[src/rtl/fir_stream_pkg.sv]
// Shared types and width helpers for the FIR stream driver and its FIFO.
package fir_stream_pkg;

    typedef enum logic [1:0] {
        IDLE  = 2'd0,
        WAIT  = 2'd1,
        DRAIN = 2'd2
    } state_t;

    localparam int DEF_WIDTH  = 16;
    localparam int DEF_LENGTH = 64;

    // Full-precision accumulator width of a LENGTH-tap filter on WIDTH-bit data.
    function automatic int acc_width(input int width, input int length);
        return 2 * width + $clog2(length);
    endfunction

    localparam int DEF_ACC_W = acc_width(DEF_WIDTH, DEF_LENGTH);

endpackage

[src/rtl/fir_stream_driver_if.sv]
// Bundles the upstream sample stream, the filter-core handshake and the downstream result stream.
interface fir_stream_driver_if
    import fir_stream_pkg::*;
#(
    parameter int WIDTH = DEF_WIDTH,
    parameter int ACC_W = DEF_ACC_W
) ();

    logic [WIDTH-1:0] s_data;
    logic             s_valid;
    logic             s_ready;
    logic [WIDTH-1:0] fir_input;
    logic             fir_input_valid;
    logic             fir_ready_for_input;
    logic [ACC_W-1:0] fir_output;
    logic             fir_output_valid;
    logic [ACC_W-1:0] m_data;
    logic             m_valid;
    logic             m_ready;

    modport master (
        input  s_data, s_valid,
        output s_ready,
        output fir_input, fir_input_valid,
        input  fir_ready_for_input, fir_output, fir_output_valid,
        output m_data, m_valid,
        input  m_ready
    );

    modport slave (
        output s_data, s_valid,
        input  s_ready,
        input  fir_input, fir_input_valid,
        output fir_ready_for_input, fir_output, fir_output_valid,
        input  m_data, m_valid,
        output m_ready
    );

endinterface

[src/rtl/fir_stream_fifo.sv]
// Small synchronous sample FIFO; head is readable combinationally so the issuing edge can latch it.
module fir_stream_fifo
    import fir_stream_pkg::*;
#(
    parameter int WIDTH = DEF_WIDTH,
    parameter int DEPTH = 4
) (
    input  logic             clk,
    input  logic             rst,
    input  logic             push,
    input  logic [WIDTH-1:0] push_data,
    input  logic             pop,
    output logic [WIDTH-1:0] head,
    output logic             full,
    output logic             empty,
    output logic [DEPTH-1:0] count
);

    localparam int PTR_W = $clog2(DEPTH);

    logic [PTR_W-1:0] wr_ptr_reg;
    logic [PTR_W-1:0] rd_ptr_reg;
    logic [DEPTH-1:0] count_reg;
    logic [WIDTH-1:0] entries [DEPTH];
    logic             wr_en;
    logic             rd_en;

    assign full  = (count_reg == DEPTH'(DEPTH));
    assign empty = (count_reg == '0);
    assign count = count_reg;
    assign head  = entries[rd_ptr_reg];

    // A full FIFO refuses pushes even when a pop happens in the same cycle.
    assign wr_en = push && !full;
    assign rd_en = pop && !empty;

    for (genvar gi = 0; gi < DEPTH; gi++) begin : g_entry
        logic [WIDTH-1:0] entry_reg;
        always_ff @(posedge clk) begin
            if (wr_en && (wr_ptr_reg == PTR_W'(gi))) begin
                entry_reg <= push_data;
            end
        end
        assign entries[gi] = entry_reg;
    end

    always_ff @(posedge clk or posedge rst) begin
        if (rst) begin
            wr_ptr_reg <= '0;
            rd_ptr_reg <= '0;
            count_reg  <= '0;
        end else begin
            if (wr_en) wr_ptr_reg <= wr_ptr_reg + 1'b1;
            if (rd_en) rd_ptr_reg <= rd_ptr_reg + 1'b1;
            case ({wr_en, rd_en})
                2'b10:   count_reg <= count_reg + 1'b1;
                2'b01:   count_reg <= count_reg - 1'b1;
                default: count_reg <= count_reg;
            endcase
        end
    end

endmodule

[src/rtl/fir_stream_driver.sv]
// Feeds buffered samples to the FIR core one at a time and hands each result downstream,
// with a watchdog on the filter response and a count of delivered results.
module fir_stream_driver
    import fir_stream_pkg::*;
#(
    parameter int WIDTH      = DEF_WIDTH,
    parameter int LENGTH     = DEF_LENGTH,
    parameter int ACC_W      = acc_width(WIDTH, LENGTH),
    parameter int FIFO_DEPTH = 4,
    parameter int TIMEOUT    = 256,
    parameter int CNT_W      = 32
) (
    input  logic                 clk,
    input  logic                 rst,
    fir_stream_driver_if.master  bus,
    output logic                 busy,
    output logic                 timeout_err,
    input  logic                 clear_err,
    output logic [CNT_W-1:0]     sample_count
);

    localparam int WD_W = $clog2(TIMEOUT);

    state_t                  state_reg;
    logic [WIDTH-1:0]        fir_input_reg;
    logic                    fir_input_valid_reg;
    logic [ACC_W-1:0]        m_data_reg;
    logic                    m_valid_reg;
    logic                    timeout_err_reg;
    logic [CNT_W-1:0]        sample_count_reg;
    logic [WD_W-1:0]         watchdog_reg;
    logic                    prev_valid_reg;

    logic [WIDTH-1:0]        fifo_head;
    logic                    fifo_full;
    logic                    fifo_empty;
    logic [FIFO_DEPTH-1:0]   fifo_count;
    logic                    issue;
    logic                    rise;

    assign issue = (state_reg == IDLE) && !fifo_empty && bus.fir_ready_for_input;
    assign rise  = bus.fir_output_valid && !prev_valid_reg;

    fir_stream_fifo #(
        .WIDTH (WIDTH),
        .DEPTH (FIFO_DEPTH)
    ) u_fifo (
        .clk       (clk),
        .rst       (rst),
        .push      (bus.s_valid),
        .push_data (bus.s_data),
        .pop       (issue),
        .head      (fifo_head),
        .full      (fifo_full),
        .empty     (fifo_empty),
        .count     (fifo_count)
    );

    assign bus.s_ready         = !fifo_full;
    assign bus.fir_input       = fir_input_reg;
    assign bus.fir_input_valid = fir_input_valid_reg;
    assign bus.m_data          = m_data_reg;
    assign bus.m_valid         = m_valid_reg;
    assign timeout_err         = timeout_err_reg;
    assign sample_count        = sample_count_reg;
    assign busy                = (state_reg != IDLE) || (fifo_count != '0);

    always_ff @(posedge clk or posedge rst) begin
        if (rst) begin
            state_reg           <= IDLE;
            fir_input_reg       <= '0;
            fir_input_valid_reg <= 1'b0;
            m_data_reg          <= '0;
            m_valid_reg         <= 1'b0;
            timeout_err_reg     <= 1'b0;
            sample_count_reg    <= '0;
            watchdog_reg        <= '0;
            prev_valid_reg      <= 1'b0;
        end else begin
            // Tracked in every state so a level held over from the last result never re-triggers.
            prev_valid_reg <= bus.fir_output_valid;
            if (clear_err) timeout_err_reg <= 1'b0;

            case (state_reg)
                IDLE: begin
                    if (issue) begin
                        fir_input_reg       <= fifo_head;
                        fir_input_valid_reg <= 1'b1;
                        watchdog_reg        <= '0;
                        state_reg           <= WAIT;
                    end
                end
                WAIT: begin
                    fir_input_valid_reg <= 1'b0;
                    if (rise) begin
                        m_data_reg  <= bus.fir_output;
                        m_valid_reg <= 1'b1;
                        state_reg   <= DRAIN;
                    end else if (watchdog_reg == WD_W'(TIMEOUT - 1)) begin
                        timeout_err_reg <= 1'b1;
                        state_reg       <= IDLE;
                    end else begin
                        watchdog_reg <= watchdog_reg + 1'b1;
                    end
                end
                DRAIN: begin
                    if (m_valid_reg && bus.m_ready) begin
                        m_valid_reg      <= 1'b0;
                        sample_count_reg <= sample_count_reg + 1'b1;
                        state_reg        <= IDLE;
                    end
                end
                default: state_reg <= IDLE;
            endcase
        end
    end

endmodule

[src/flat_wrapper.sv]
// flat-port wrapper written by rule: the top's interface ports become plain ports
module fir_stream_driver_flat import fir_stream_pkg::*;
#(
    parameter int WIDTH      = DEF_WIDTH,
    parameter int LENGTH     = DEF_LENGTH,
    parameter int ACC_W      = acc_width(WIDTH, LENGTH),
    parameter int FIFO_DEPTH = 4,
    parameter int TIMEOUT    = 256,
    parameter int CNT_W      = 32
)
  (clk, rst, busy, timeout_err, clear_err, sample_count, bus_s_data, bus_s_valid, bus_s_ready, bus_fir_input, bus_fir_input_valid, bus_fir_ready_for_input, bus_fir_output, bus_fir_output_valid, bus_m_data, bus_m_valid, bus_m_ready);
  fir_stream_driver_if #(.WIDTH(WIDTH), .ACC_W(ACC_W)) bus_i ();
  input  logic clk;
  input  logic rst;
  output logic busy;
  output logic timeout_err;
  input  logic clear_err;
  output logic [CNT_W-1:0] sample_count;
  input wire logic [$bits(bus_i.s_data)-1:0] bus_s_data;
  input wire logic [$bits(bus_i.s_valid)-1:0] bus_s_valid;
  output wire logic [$bits(bus_i.s_ready)-1:0] bus_s_ready;
  output wire logic [$bits(bus_i.fir_input)-1:0] bus_fir_input;
  output wire logic [$bits(bus_i.fir_input_valid)-1:0] bus_fir_input_valid;
  input wire logic [$bits(bus_i.fir_ready_for_input)-1:0] bus_fir_ready_for_input;
  input wire logic [$bits(bus_i.fir_output)-1:0] bus_fir_output;
  input wire logic [$bits(bus_i.fir_output_valid)-1:0] bus_fir_output_valid;
  output wire logic [$bits(bus_i.m_data)-1:0] bus_m_data;
  output wire logic [$bits(bus_i.m_valid)-1:0] bus_m_valid;
  input wire logic [$bits(bus_i.m_ready)-1:0] bus_m_ready;
  assign bus_i.s_data = bus_s_data;
  assign bus_i.s_valid = bus_s_valid;
  assign bus_s_ready = bus_i.s_ready;
  assign bus_fir_input = bus_i.fir_input;
  assign bus_fir_input_valid = bus_i.fir_input_valid;
  assign bus_i.fir_ready_for_input = bus_fir_ready_for_input;
  assign bus_i.fir_output = bus_fir_output;
  assign bus_i.fir_output_valid = bus_fir_output_valid;
  assign bus_m_data = bus_i.m_data;
  assign bus_m_valid = bus_i.m_valid;
  assign bus_i.m_ready = bus_m_ready;
  fir_stream_driver #(.WIDTH(WIDTH), .LENGTH(LENGTH), .ACC_W(ACC_W), .FIFO_DEPTH(FIFO_DEPTH), .TIMEOUT(TIMEOUT), .CNT_W(CNT_W)) u_core (.clk(clk), .rst(rst), .bus(bus_i), .busy(busy), .timeout_err(timeout_err), .clear_err(clear_err), .sample_count(sample_count));
endmodule
[config.mk]
export PLATFORM = asap7
export DESIGN_NAME = fir_stream_driver_flat
export DESIGN_NICKNAME = d
export VERILOG_FILES = /design/src/rtl/fir_stream_pkg.sv /design/src/rtl/fir_stream_driver_if.sv /design/src/rtl/fir_stream_fifo.sv /design/src/rtl/fir_stream_driver.sv /design/src/flat_wrapper.sv
export SDC_FILE = /design/constraint.sdc
export NUM_CORES = 1
export LEC_CHECK = 0
export BUFFER_PORTS_ARGS = -buffer_cell BUFx2_ASAP7_75t_R
export CAP_MARGIN = 20
export CORE_UTILIZATION = 53
export CORNER = TC
export DETAILED_ROUTE_END_ITERATION = 8
export PLACE_DENSITY = 0.76
export SYNTH_ARGS = -nofsm -noshare
export SYNTH_HDL_FRONTEND = slang
export SYNTH_SLANG_ARGS = --single-unit
export TNS_END_PERCENT = 30
[constraint.sdc]
# times in ps, capacitances in fF
create_clock -name clk -period 470 [get_ports clk]
set_input_delay 70.5 -clock clk [delete_from_list [all_inputs] [get_ports clk]]
set_output_delay 70.5 -clock clk [all_outputs]
set_load 1 [all_outputs]
==> results.md, run 1 <==
- Peak supply drop: 3620 uV
- Die Ht: 16.6 um
- Hold Crit Endpoint: u_core.bus.m_data[1]$_DFFE_PP0P_
- First-pass GRT wire length: approximately 3300 um
- Fmax: approximately 2.8 GHz
- Uppermost layer routed: M5
- Top Ports: 152
- Core box area: 209 um2
- Starting Density: about 54%
- GPL Wtd Cong: 0.553
- Hold_sp: bus_fir_output[1]
- Nets@finish: ~1100
- Final Util: 64.9%
- Slew headroom: 36.4%
- Clock skew: 5.78 ps
- Crit path max fanout: 20
- Adder-cell area share of the yosys netlist: less than 1%
- Clk sinks: 172
- XOR/XNOR share of the synthesized area: 5.03%
- Largest family of logic cells by synthesized area: compound AO/OA/AOI/OAI gates
- Finished Layout Cells: roughly 1200
- Netlist Area Pre-Place: 113 um2
- M4 routed WL: 218 um
- CTS root buf: BUFx4
- R2r worst-path depth: 7
- Core Rows: 53
- Syn Area/Cell: 0.144 um2
- Hold Path Class: in2reg
- DIE WIDTH: about 17 um
- Sequential share of power: a little over two fifths
- R2R setup slack: 112 ps
- CP Capture Type: flip-flop
- GR Overflow Total: 0
- Yosys warns: 1
- Crit path DAT: 427 ps
- M2 wire length: roughly 800 um
- Clk pwr share: ~18%
- Data required, critical path: 539 ps
- Internal power: approximately 1.3 mW
- DR iter-0 viols: 187
- WL M3: 955 um
- Antenna diodes: 0
- Pleak: 91.5 nW
- Post-synthesis simple-gate area fraction: 16.3%
- Synth-to-Final Area Change: 19.5%
- Via/cell ratio: 6.52
- Net Sw Frac: 33.6%
- CTS tree: built
- Port bufs: 151
- Residual DRC count: 0
- RR Startpoint: u_core.u_fifo.count[0]$_DFFE_PP0P_
- Share of layout cells above drive strength 1: 29.5%
- Multi-input logic area: 45.4 um2
- Routed Wire Length: 2060 um
- DR pass1 iterations: 3
- Die area: 276 um2
- Critical R2R Capture: u_core.u_fifo.count[2]$_DFFE_PP0P_
- Nature of the critical path startpoint: flip-flop
- RSZ-0062 raised after global routing: false
- CTS clk-pin slew, worst paths: 18 ps
- Post-synth cell types: 29
- Largest net degree at the start of global routing: 66
- CTS Buf Count: 17
- WL/cell: 1.78 um
- Complex-gate fraction of the synthesized area: 18.6%
- DP Cell Count: 1121
- Sequential share of the synthesized area: 52.6%
- Pwr dens: roughly 15000 nW/um2
- Status: complete, no violations
- Filler cell count: around 1100
- Setup CP Type: reg2reg
- Final critical-path share of the clock period: 76.3%
- Worst-skew pair later-pin latency: approximately 85 ps
- Routed Antenna Nets: 0
- Hold Path Depth: 2
- Clk buf depth: 2
- Post-synth top area share: 36.1%
- Slew at the pin closest to its max-slew limit: between 200 and 250 ps
- Hold Vio Cnt, Final: 0
- Top cells by area, synth: DFFASRHQNx1, DFFHQNx1, AO21x1, NOR2x1, INVx1
- Max FFs per register: 64
- MaxCap Viol Count: 0
- TNS Setup: 0 ps
- Tmin final: approximately 360 ps
- Seq. cell area: between 50 and 60 um2
- #FFs+latches synth: 172
- DR vias: roughly 7500
- # H-tree levels: 4
- Worst hold-check slack: 6.96 ps
- Overall routing resource usage: under 10%
- Combinational share of power: 40.6%
- NetSw: between 600 and 700 uW
- Mapped Cells: 786
- DP HPWL: ~1400 um
- # setup viols final: 0
- Final slew viol count: 0
- Vias in the first global route: about 7000
- Post-synth top area cell: DFFASRHQNx1
-- synthesized netlist by cell type, drive strengths merged --
cell and instances:
XNOR2 35, OAI21 3, AO221 10, OR2 6, AND5 1, OR4 14, AO32 3, OA21 40
BUF 40, INV 123, FA 1, NAND3 1, AND4 14, AOI21 19, TIEHI 1, NOR3 1
AND2 24, OAI22 2, OR5 9, AND3 9, OR3 16, AO21 123, OA211 13, NOR2 78
DFFASRHQN 108, NAND2 28, DFFHQN 64
-- kinds of logic after synthesis --
kind of cell    Yosys count
other cells               1
flops                   172
xor+xnor                 35
simple gates            201
buf+inv                 163
compound gates          213
fa+ha+maj                 1
-- worst max-delay path, cell delays in order, from the launching register on --
cell	delay (ps)
DFFASRHQNx1	73
AND4x1	47
OR2x2	60
NOR2x1	40
FAx1	37
NOR2x1	19
AO32x1	37
XNOR2x2	29
-- stage by stage --
stage	instance area, um2	worst slack (ps)	power [mW]
2_1_floorplan	118	112	1.50
3_3_place_gp	130	120	1.65
3_5_place_dp	130	114	1.66
4_1_cts	135	113	2.01
5_1_grt	135	95.0	2.07
6_report	135	112	2.00
-- worst max path at each step --
stage / depth (start not counted) / from / slack (ps) / to
after global routing: 7 / u_core.u_fifo.count[0]$_DFFE_PP0P_ / 95 / u_core.u_fifo.count[2]$_DFFE_PP0P_
after CTS: 7 / u_core.u_fifo.count[0]$_DFFE_PP0P_ / 113 / u_core.u_fifo.count[2]$_DFFE_PP0P_
final: 7 / u_core.u_fifo.count[0]$_DFFE_PP0P_ / 112 / u_core.u_fifo.count[2]$_DFFE_PP0P_
after detailed placement: 7 / u_core.u_fifo.count[0]$_DFFE_PP0P_ / 114 / u_core.u_fifo.count[2]$_DFFE_PP0P_
after floorplan: 1 / rst / 112 / u_core.bus.fir_input[0]$_DFFE_PP0P_
after global placement: 7 / u_core.u_fifo.count[0]$_DFFE_PP0P_ / 120 / u_core.u_fifo.count[2]$_DFFE_PP0P_
-- layout by cell type (no fill, tap or decap), drive strengths merged, types with 16 or more instances in the layout --
cell type,netlist,layout
AND2,24,24
AO21,123,123
AOI21,19,19
BUF,40,185
DFFASRHQN,108,108
DFFHQN,64,64
INV,123,134
NAND2,28,28
NOR2,78,78
OA21,40,40
OR3,16,16
TIEHI,1,108
XNOR2,35,35
-- cell type report --
type | count | area share (%)
inverter | 123 | 4.00
tap | 106 | 2.28
tie | 108 | 3.49
multi-input combinational | 450 | 33.5
sequential | 172 | 44.0
clock inverter | 11 | 0.743
timing repair buffer | 164 | 8.99
clock buffer | 21 | 2.97
-- layer usage --
layer,vias to the layer above,global-route usage [%]
M7,-,0
M6,0,0
M5,0,3.28
M4,105,2.86
M3,467,17.0
M2,4007,22.1
M1,2955,-
-- power groups by stage --
| stage | clock, mW | sequential, mW | combinational [mW] |
|---|---|---|---|
| 2_1_floorplan | 0 | 0.832 | 0.668 |
| 3_3_place_gp | 0 | 0.844 | 0.805 |
| 3_5_place_dp | 0 | 0.846 | 0.813 |
| 4_1_cts | 0.359 | 0.834 | 0.817 |
| 5_1_grt | 0.372 | 0.844 | 0.858 |
| 6_report | 0.353 | 0.834 | 0.812 |
-- timing repair --
item                      in CTS  in global routing
gates resized for setup        0                  0
hold buffers                   2                  0
hold endpoints to repair       2                  0
setup buffers                  0                  0
No activity file was read; power rests on OpenSTA's default activity.
==> inputs of run 2 (changes only) <==
- clock period: 470 -> 350 ps (I/O delays scaled with it)
==> results.md, run 2 (synthesized netlist as in run 1, its figures left out) <==
- Delay-heaviest family, CP: simple AND/OR/NAND/NOR gates
- Crit path max fanout: 11 (-45%)
- Area after DPL: 132 um2 (+1.1%)
- Critical Path Stages: 5 (-2)
- Core Rows: 53 (unchanged)
- Slowest CP cell: OR4x1
- Die Ht: 16.6 um (unchanged)
- Via/cell ratio: 6.47 (-0.75%)
- DP Cell Count: 1134 (+1.2%)
- Worst-path cell chain: OR2x2 > OR5x1 > OR4x1 > OR4x1 > XNOR2x2
- Crit path DAT: 396 ps (-31 ps)
- Clk sinks: 172 (unchanged)
- Worst-skew pair later-pin latency: 84 ps (about the same)
- Final critical-path share of the clock period: 94.4% (+18 points)
- RSZ-0062 raised after global routing: false
- Final design area excluding fillers: 142 um2 (+5.1%)
- DIE WIDTH: 16.6 um (unchanged)
- Overall routing resource usage: 9.58% (+0.44 points)
- Hold Vio Cnt, Final: 0 (unchanged)
- R2R setup slack: 19 ps (-92 ps)
- Starting Density: 54.3% (unchanged)
- Worst path bufs/invs: 0 (unchanged)
- CP peak stage delay: 71 ps (-2 ps)
- TNS Setup: 0 ps (unchanged)
- Commonest cells after routing, fill and taps aside: BUFx2, INVx1, AO21x1, DFFASRHQNx1, TIEHIx1
- Vias in the first global route: 7385 (+6.4%)
- CTS Hold Bufs: 59 (+57)
- Top Ports: 152 (unchanged)
- Residual DRC count: 0 (unchanged)
- Setup Fix Bufs, Post-CTS: 0 (unchanged)
- CTS Buf Count: 17 (unchanged)
- Status: complete, no violations
- Routed Wire Length: 2130 um (+3.5%)
- Clock skew: 5.23 ps (-0.557 ps)
- Pleak: 100 nW (+9.4%)
- Hold Path Class: in2reg
- Nature of the critical path startpoint: flip-flop
- CTS root buf: BUFx4
- CTS tree: built
- Peak supply drop: 6120 uV (+69%)
- GPL Wtd Cong: 0.554 (+0.16%)
- Filler cell count: 1092 (-1.1%)
- Port bufs: 151 (unchanged)
- Commonest non-fill, non-tap cell in the layout: BUFx2
- Data required, critical path: 416 ps (-123 ps)
- Hold Path Depth: 3 (+1)
- Clk buf depth: 2 (unchanged)
- Core box area: 209 um2 (unchanged)
- DR vias: 7931 (+5.3%)
- Setup CP Type: reg2reg
- DR iter-0 viols: 216 (+16%)
- Tmin final: 331 ps (-27.9 ps)
- Slew at the pin closest to its max-slew limit: 137 ps (-66.9 ps)
- WL/cell: 1.74 um (-2.4%)
- Pwr dens: 19800 nW/um2 (+34%)
- Largest net degree at the start of global routing: 49 (-26%)
- CP Capture Type: flip-flop
- First-pass GRT wire length: 3500 um (+5.4%)
- R2r worst-path depth: 5 (-2)
- Die area: 276 um2 (unchanged)
- Share of layout cells above drive strength 1: 33.8% (+4.3 points)
- Max FFs per register: 64 (unchanged)
- Fmax: 3.03 GHz (+8.5%)
- Final slew viol count: 0 (unchanged)
- Antenna diodes: 0 (unchanged)
- DR pass1 iterations: 4 (+1)
- MaxCap Viol Count: 0 (unchanged)
- Nets@finish: 1168 (+6.4%)
- Slew headroom: 57.3% (+21 points)
- DP HPWL: 1470 um (+1.6%)
- # H-tree levels: 4 (unchanged)
- GR Overflow Total: 0 (unchanged)
- Finished Layout Cells: 1225 (+6.1%)
- Routed Antenna Nets: 0 (unchanged)
- # setup viols final: 0 (unchanged)
- Most frequent CP cell: OR4x1
- CTS resizes: 0 (unchanged)
- Synth-to-Final Area Change: 25.5%
- CTS clk-pin slew, worst paths: 18 ps (about the same)
## run 2: changes by cell type in the layout (fill, tap and decap cells not counted), sizes merged
cell and change:
INV -2, BUF +72
## run 2: area by class of cell
cell class | instances | area (um2) | share of cell area [%]
clock buffer | 23 | 5.44 | 3.82
multi-input combinational | 450 | 45.4 | 31.9
tie | 108 | 4.72 | 3.32
sequential | 172 | 59.6 | 41.9
timing repair buffer | 234 | 17.8 | 12.5
clock inverter | 9 | 0.787 | 0.554
inverter | 123 | 5.41 | 3.80
tap | 106 | 3.09 | 2.17
## run 2: per-stage QoR
stage	hold WS, ps	util (%)	total power [mW]	setup WS [ps]
after global routing	1.04	68.2	2.91	12.1
final	6.00	68.2	2.81	19.5
after detailed placement	57.7	63.1	2.24	21.6
after global placement	56.6	63.1	2.23	26.4
after floorplan	42.1	-	2.01	9.54
after CTS	3.76	68.2	2.82	21.6
## run 2: power by group
group,internal (mW),leakage [nW],total [mW],switching (mW)
clock network,0.343,9.26,0.571,0.228
logic,0.595,56.8,1.12,0.526
registers,0.958,34.1,1.12,0.160
## run 2: per-layer routing
metal | global-route usage, % | wire length [um]
M6 | 0 | 0
M3 | 18.5 | 1020
M5 | 2.99 | 78
M2 | 23.2 | 829
M4 | 2.53 | 208
M7 | 0 | 0
## run 2: tightest hold or removal path: stages
cell and delay (ps):
BUFx2 15, BUFx2 17, OA21x2 22
## run 2: path summary, 6_finish.rpt
| kind | to | from |
|---|---|---|
| worst max-delay path | u_core.sample_count[22]$_DFFE_PP0P_ | u_core.sample_count[0]$_DFFE_PP0P_ |
| worst min-delay path | u_core.bus.m_data[34]$_DFFE_PP0P_ | bus_fir_output[34] |
| worst max register to register | u_core.sample_count[22]$_DFFE_PP0P_ | u_core.sample_count[0]$_DFFE_PP0P_ |
| worst min register to register | u_core.timeout_err$_DFF_PP0_ | u_core.timeout_err$_DFF_PP0_ |
| max in group asynchronous | u_core.bus.fir_input[13]$_DFFE_PP0P_ | rst |
| min in group asynchronous | u_core.sample_count[29]$_DFFE_PP0P_ | rst |
==> inputs of run 3 (changes only) <==
- CTS_BUF_LIST: not set -> BUFx4_ASAP7_75t_R BUFx8_ASAP7_75t_R
==> results.md, run 3 (synthesized netlist as in run 1, its figures left out) <==
- Slew headroom: 57.5% (+0.25 points)
- Crit path DAT: 391 ps (-6 ps)
- Most frequent CP cell: OR5x1
- Nets@finish: 1168 (unchanged)
- Pleak: 96.2 nW (-3.9%)
- Tmin final: 331 ps (+0.134 ps)
- Status: complete, no violations
- Setup CP Type: reg2reg
- CP peak stage delay: 71 ps (about the same)
- Final critical-path share of the clock period: 94.5% (about the same)
- Core Rows: 53 (unchanged)
- First-pass GRT wire length: 3500 um (unchanged)
- CTS resizes: 0 (unchanged)
- Synth-to-Final Area Change: 23.7%
- Clock skew: 4.85 ps (-0.375 ps)
- Nature of the critical path startpoint: flip-flop
- Antenna diodes: 0 (unchanged)
- Hold Path Class: in2reg
- Clk sinks: 172 (unchanged)
- Worst-skew pair later-pin latency: 79 ps (-5 ps)
- Fmax: 3.02 GHz (about the same)
- GPL Wtd Cong: 0.554 (unchanged)
- TNS Setup: 0 ps (unchanged)
- CP Capture Type: flip-flop
- CTS tree: built
- CTS Hold Bufs: 59 (unchanged)
- Largest net degree at the start of global routing: 49 (unchanged)
- WL/cell: 1.75 um (+0.28%)
- Slew at the pin closest to its max-slew limit: 136 ps (-0.789 ps)
- Peak supply drop: 5680 uV (-7.3%)
- # H-tree levels: 4 (unchanged)
- CTS Buf Count: 17 (unchanged)
- Die area: 276 um2 (unchanged)
- Routed Antenna Nets: 0 (unchanged)
- MaxCap Viol Count: 0 (unchanged)
- RSZ-0062 raised after global routing: false
- Data required, critical path: 410 ps (-6 ps)
- DR pass1 iterations: 4 (unchanged)
- Port bufs: 151 (unchanged)
- Core box area: 209 um2 (unchanged)
- Power Total: 2.64 mW (-6.2%)
- Via/cell ratio: 6.46 (-0.25%)
- Crit path max fanout: 11 (unchanged)
- Clk buf depth: 2 (unchanged)
- CTS root buf: BUFx4
- Top Ports: 152 (unchanged)
- Commonest cells after routing, fill and taps aside: BUFx2, INVx1, AO21x1, DFFASRHQNx1, TIEHIx1
- Routed Wire Length: 2140 um (+0.28%)
- CTS clk-pin slew, worst paths: 20 ps (+2 ps)
- Worst-path cell chain: OR2x2 > OR5x1 > OR4x1 > OR5x1 > XNOR2x1
- Slowest CP cell: OR4x1
- Pwr dens: 18800 nW/um2 (-4.8%)
- Overall routing resource usage: 9.58% (about the same)
- Final slew viol count: 0 (unchanged)
- DP HPWL: 1470 um (unchanged)
- DIE WIDTH: 16.6 um (unchanged)
- GR Overflow Total: 0 (unchanged)
- Commonest non-fill, non-tap cell in the layout: BUFx2
- # setup viols final: 0 (unchanged)
- Max FFs per register: 64 (unchanged)
- Final worst setup slack: 19.3 ps (-0.133 ps)
- Share of layout cells above drive strength 1: 33.8% (unchanged)
- Starting Density: 54.3% (unchanged)
- Setup Fix Bufs, Post-CTS: 0 (unchanged)
- Residual DRC count: 0 (unchanged)
- Hold Vio Cnt, Final: 0 (unchanged)
- DR iter-0 viols: 233 (+7.9%)
- DR vias: 7911 (-0.25%)
- Pre-CTS setup slack: 21.6 ps (unchanged)
- Die Ht: 16.6 um (unchanged)
- Vias in the first global route: 7366 (-0.26%)
- Final Util: 67.2% (-0.99 points)
==> run 3: cell count changes in the layout (fill, tap and decap cells not counted), sizes merged <==
cell  change
BUF       -6
INV       +6
==> run 3: cell type report <==
cell class / instances / area, um2
Clock inverter: 15 / 1.25
Inverter: 123 / 5.41
Clock buffer: 17 / 2.90
Fill cell: 1116 / 68.5
Tap cell: 106 / 3.09
Timing Repair Buffer: 234 / 17.8
Tie cell: 108 / 4.72
Multi-Input combinational cell: 450 / 45.4
Sequential cell: 172 / 59.6
==> run 3: per-stage QoR <==
step / hold slack [ps] / cell area [um2] / cells
after floorplan: 42.1 / 118 / 893
after global placement: 56.6 / 132 / 1134
after detailed placement: 57.7 / 132 / 1134
after CTS: 7.90 / 140 / 1225
after global routing: 5.50 / 140 / 1225
final: 10.5 / 140 / 1225
==> run 3: final timing paths <==
| kind | startpoint | endpoint | slack [ps] | cells after the start |
|---|---|---|---|---|
| max in group asynchronous | rst | u_core.bus.fir_input[13]$_DFFE_PP0P_ | 229 | 4 |
| min in group asynchronous | rst | u_core.sample_count[29]$_DFFE_PP0P_ | 13 | 3 |
| worst max register to register | u_core.sample_count[0]$_DFFE_PP0P_ | u_core.sample_count[23]$_DFFE_PP0P_ | 19 | 5 |
| worst min register to register | u_core.timeout_err$_DFF_PP0_ | u_core.timeout_err$_DFF_PP0_ | 57 | 1 |
| worst min-delay path | bus_fir_output[34] | u_core.bus.m_data[34]$_DFFE_PP0P_ | 10 | 3 |
| worst max-delay path | u_core.sample_count[0]$_DFFE_PP0P_ | u_core.sample_count[23]$_DFFE_PP0P_ | 19 | 5 |
==> run 3: metal layers <==
layer | wire (um) | GRT usage, % | vias up | share of wire (%)
M6 | 0 | 0 | 0 | 0
M1 | - | - | 3094 | -
M3 | 1030 | 18.6 | 473 | 48
M5 | 80 | 3.16 | 0 | 3.7
M7 | 0 | 0 | - | 0
M4 | 194 | 2.32 | 88 | 9.1
M2 | 837 | 23.2 | 4256 | 39
==> run 3: worst max-delay path, delay by kind of cell (launching register included) <==
family | cells | cell delay (ps)
DFF | 1 | 69
and+or+nand+nor | 4 | 225
xor gates and xnor gates | 1 | 15
==> run 3: where the power goes <==
part           switching [mW]  internal (mW)
Sequential              0.160          0.956
Clock                   0.220          0.178
Combinational           0.525          0.595
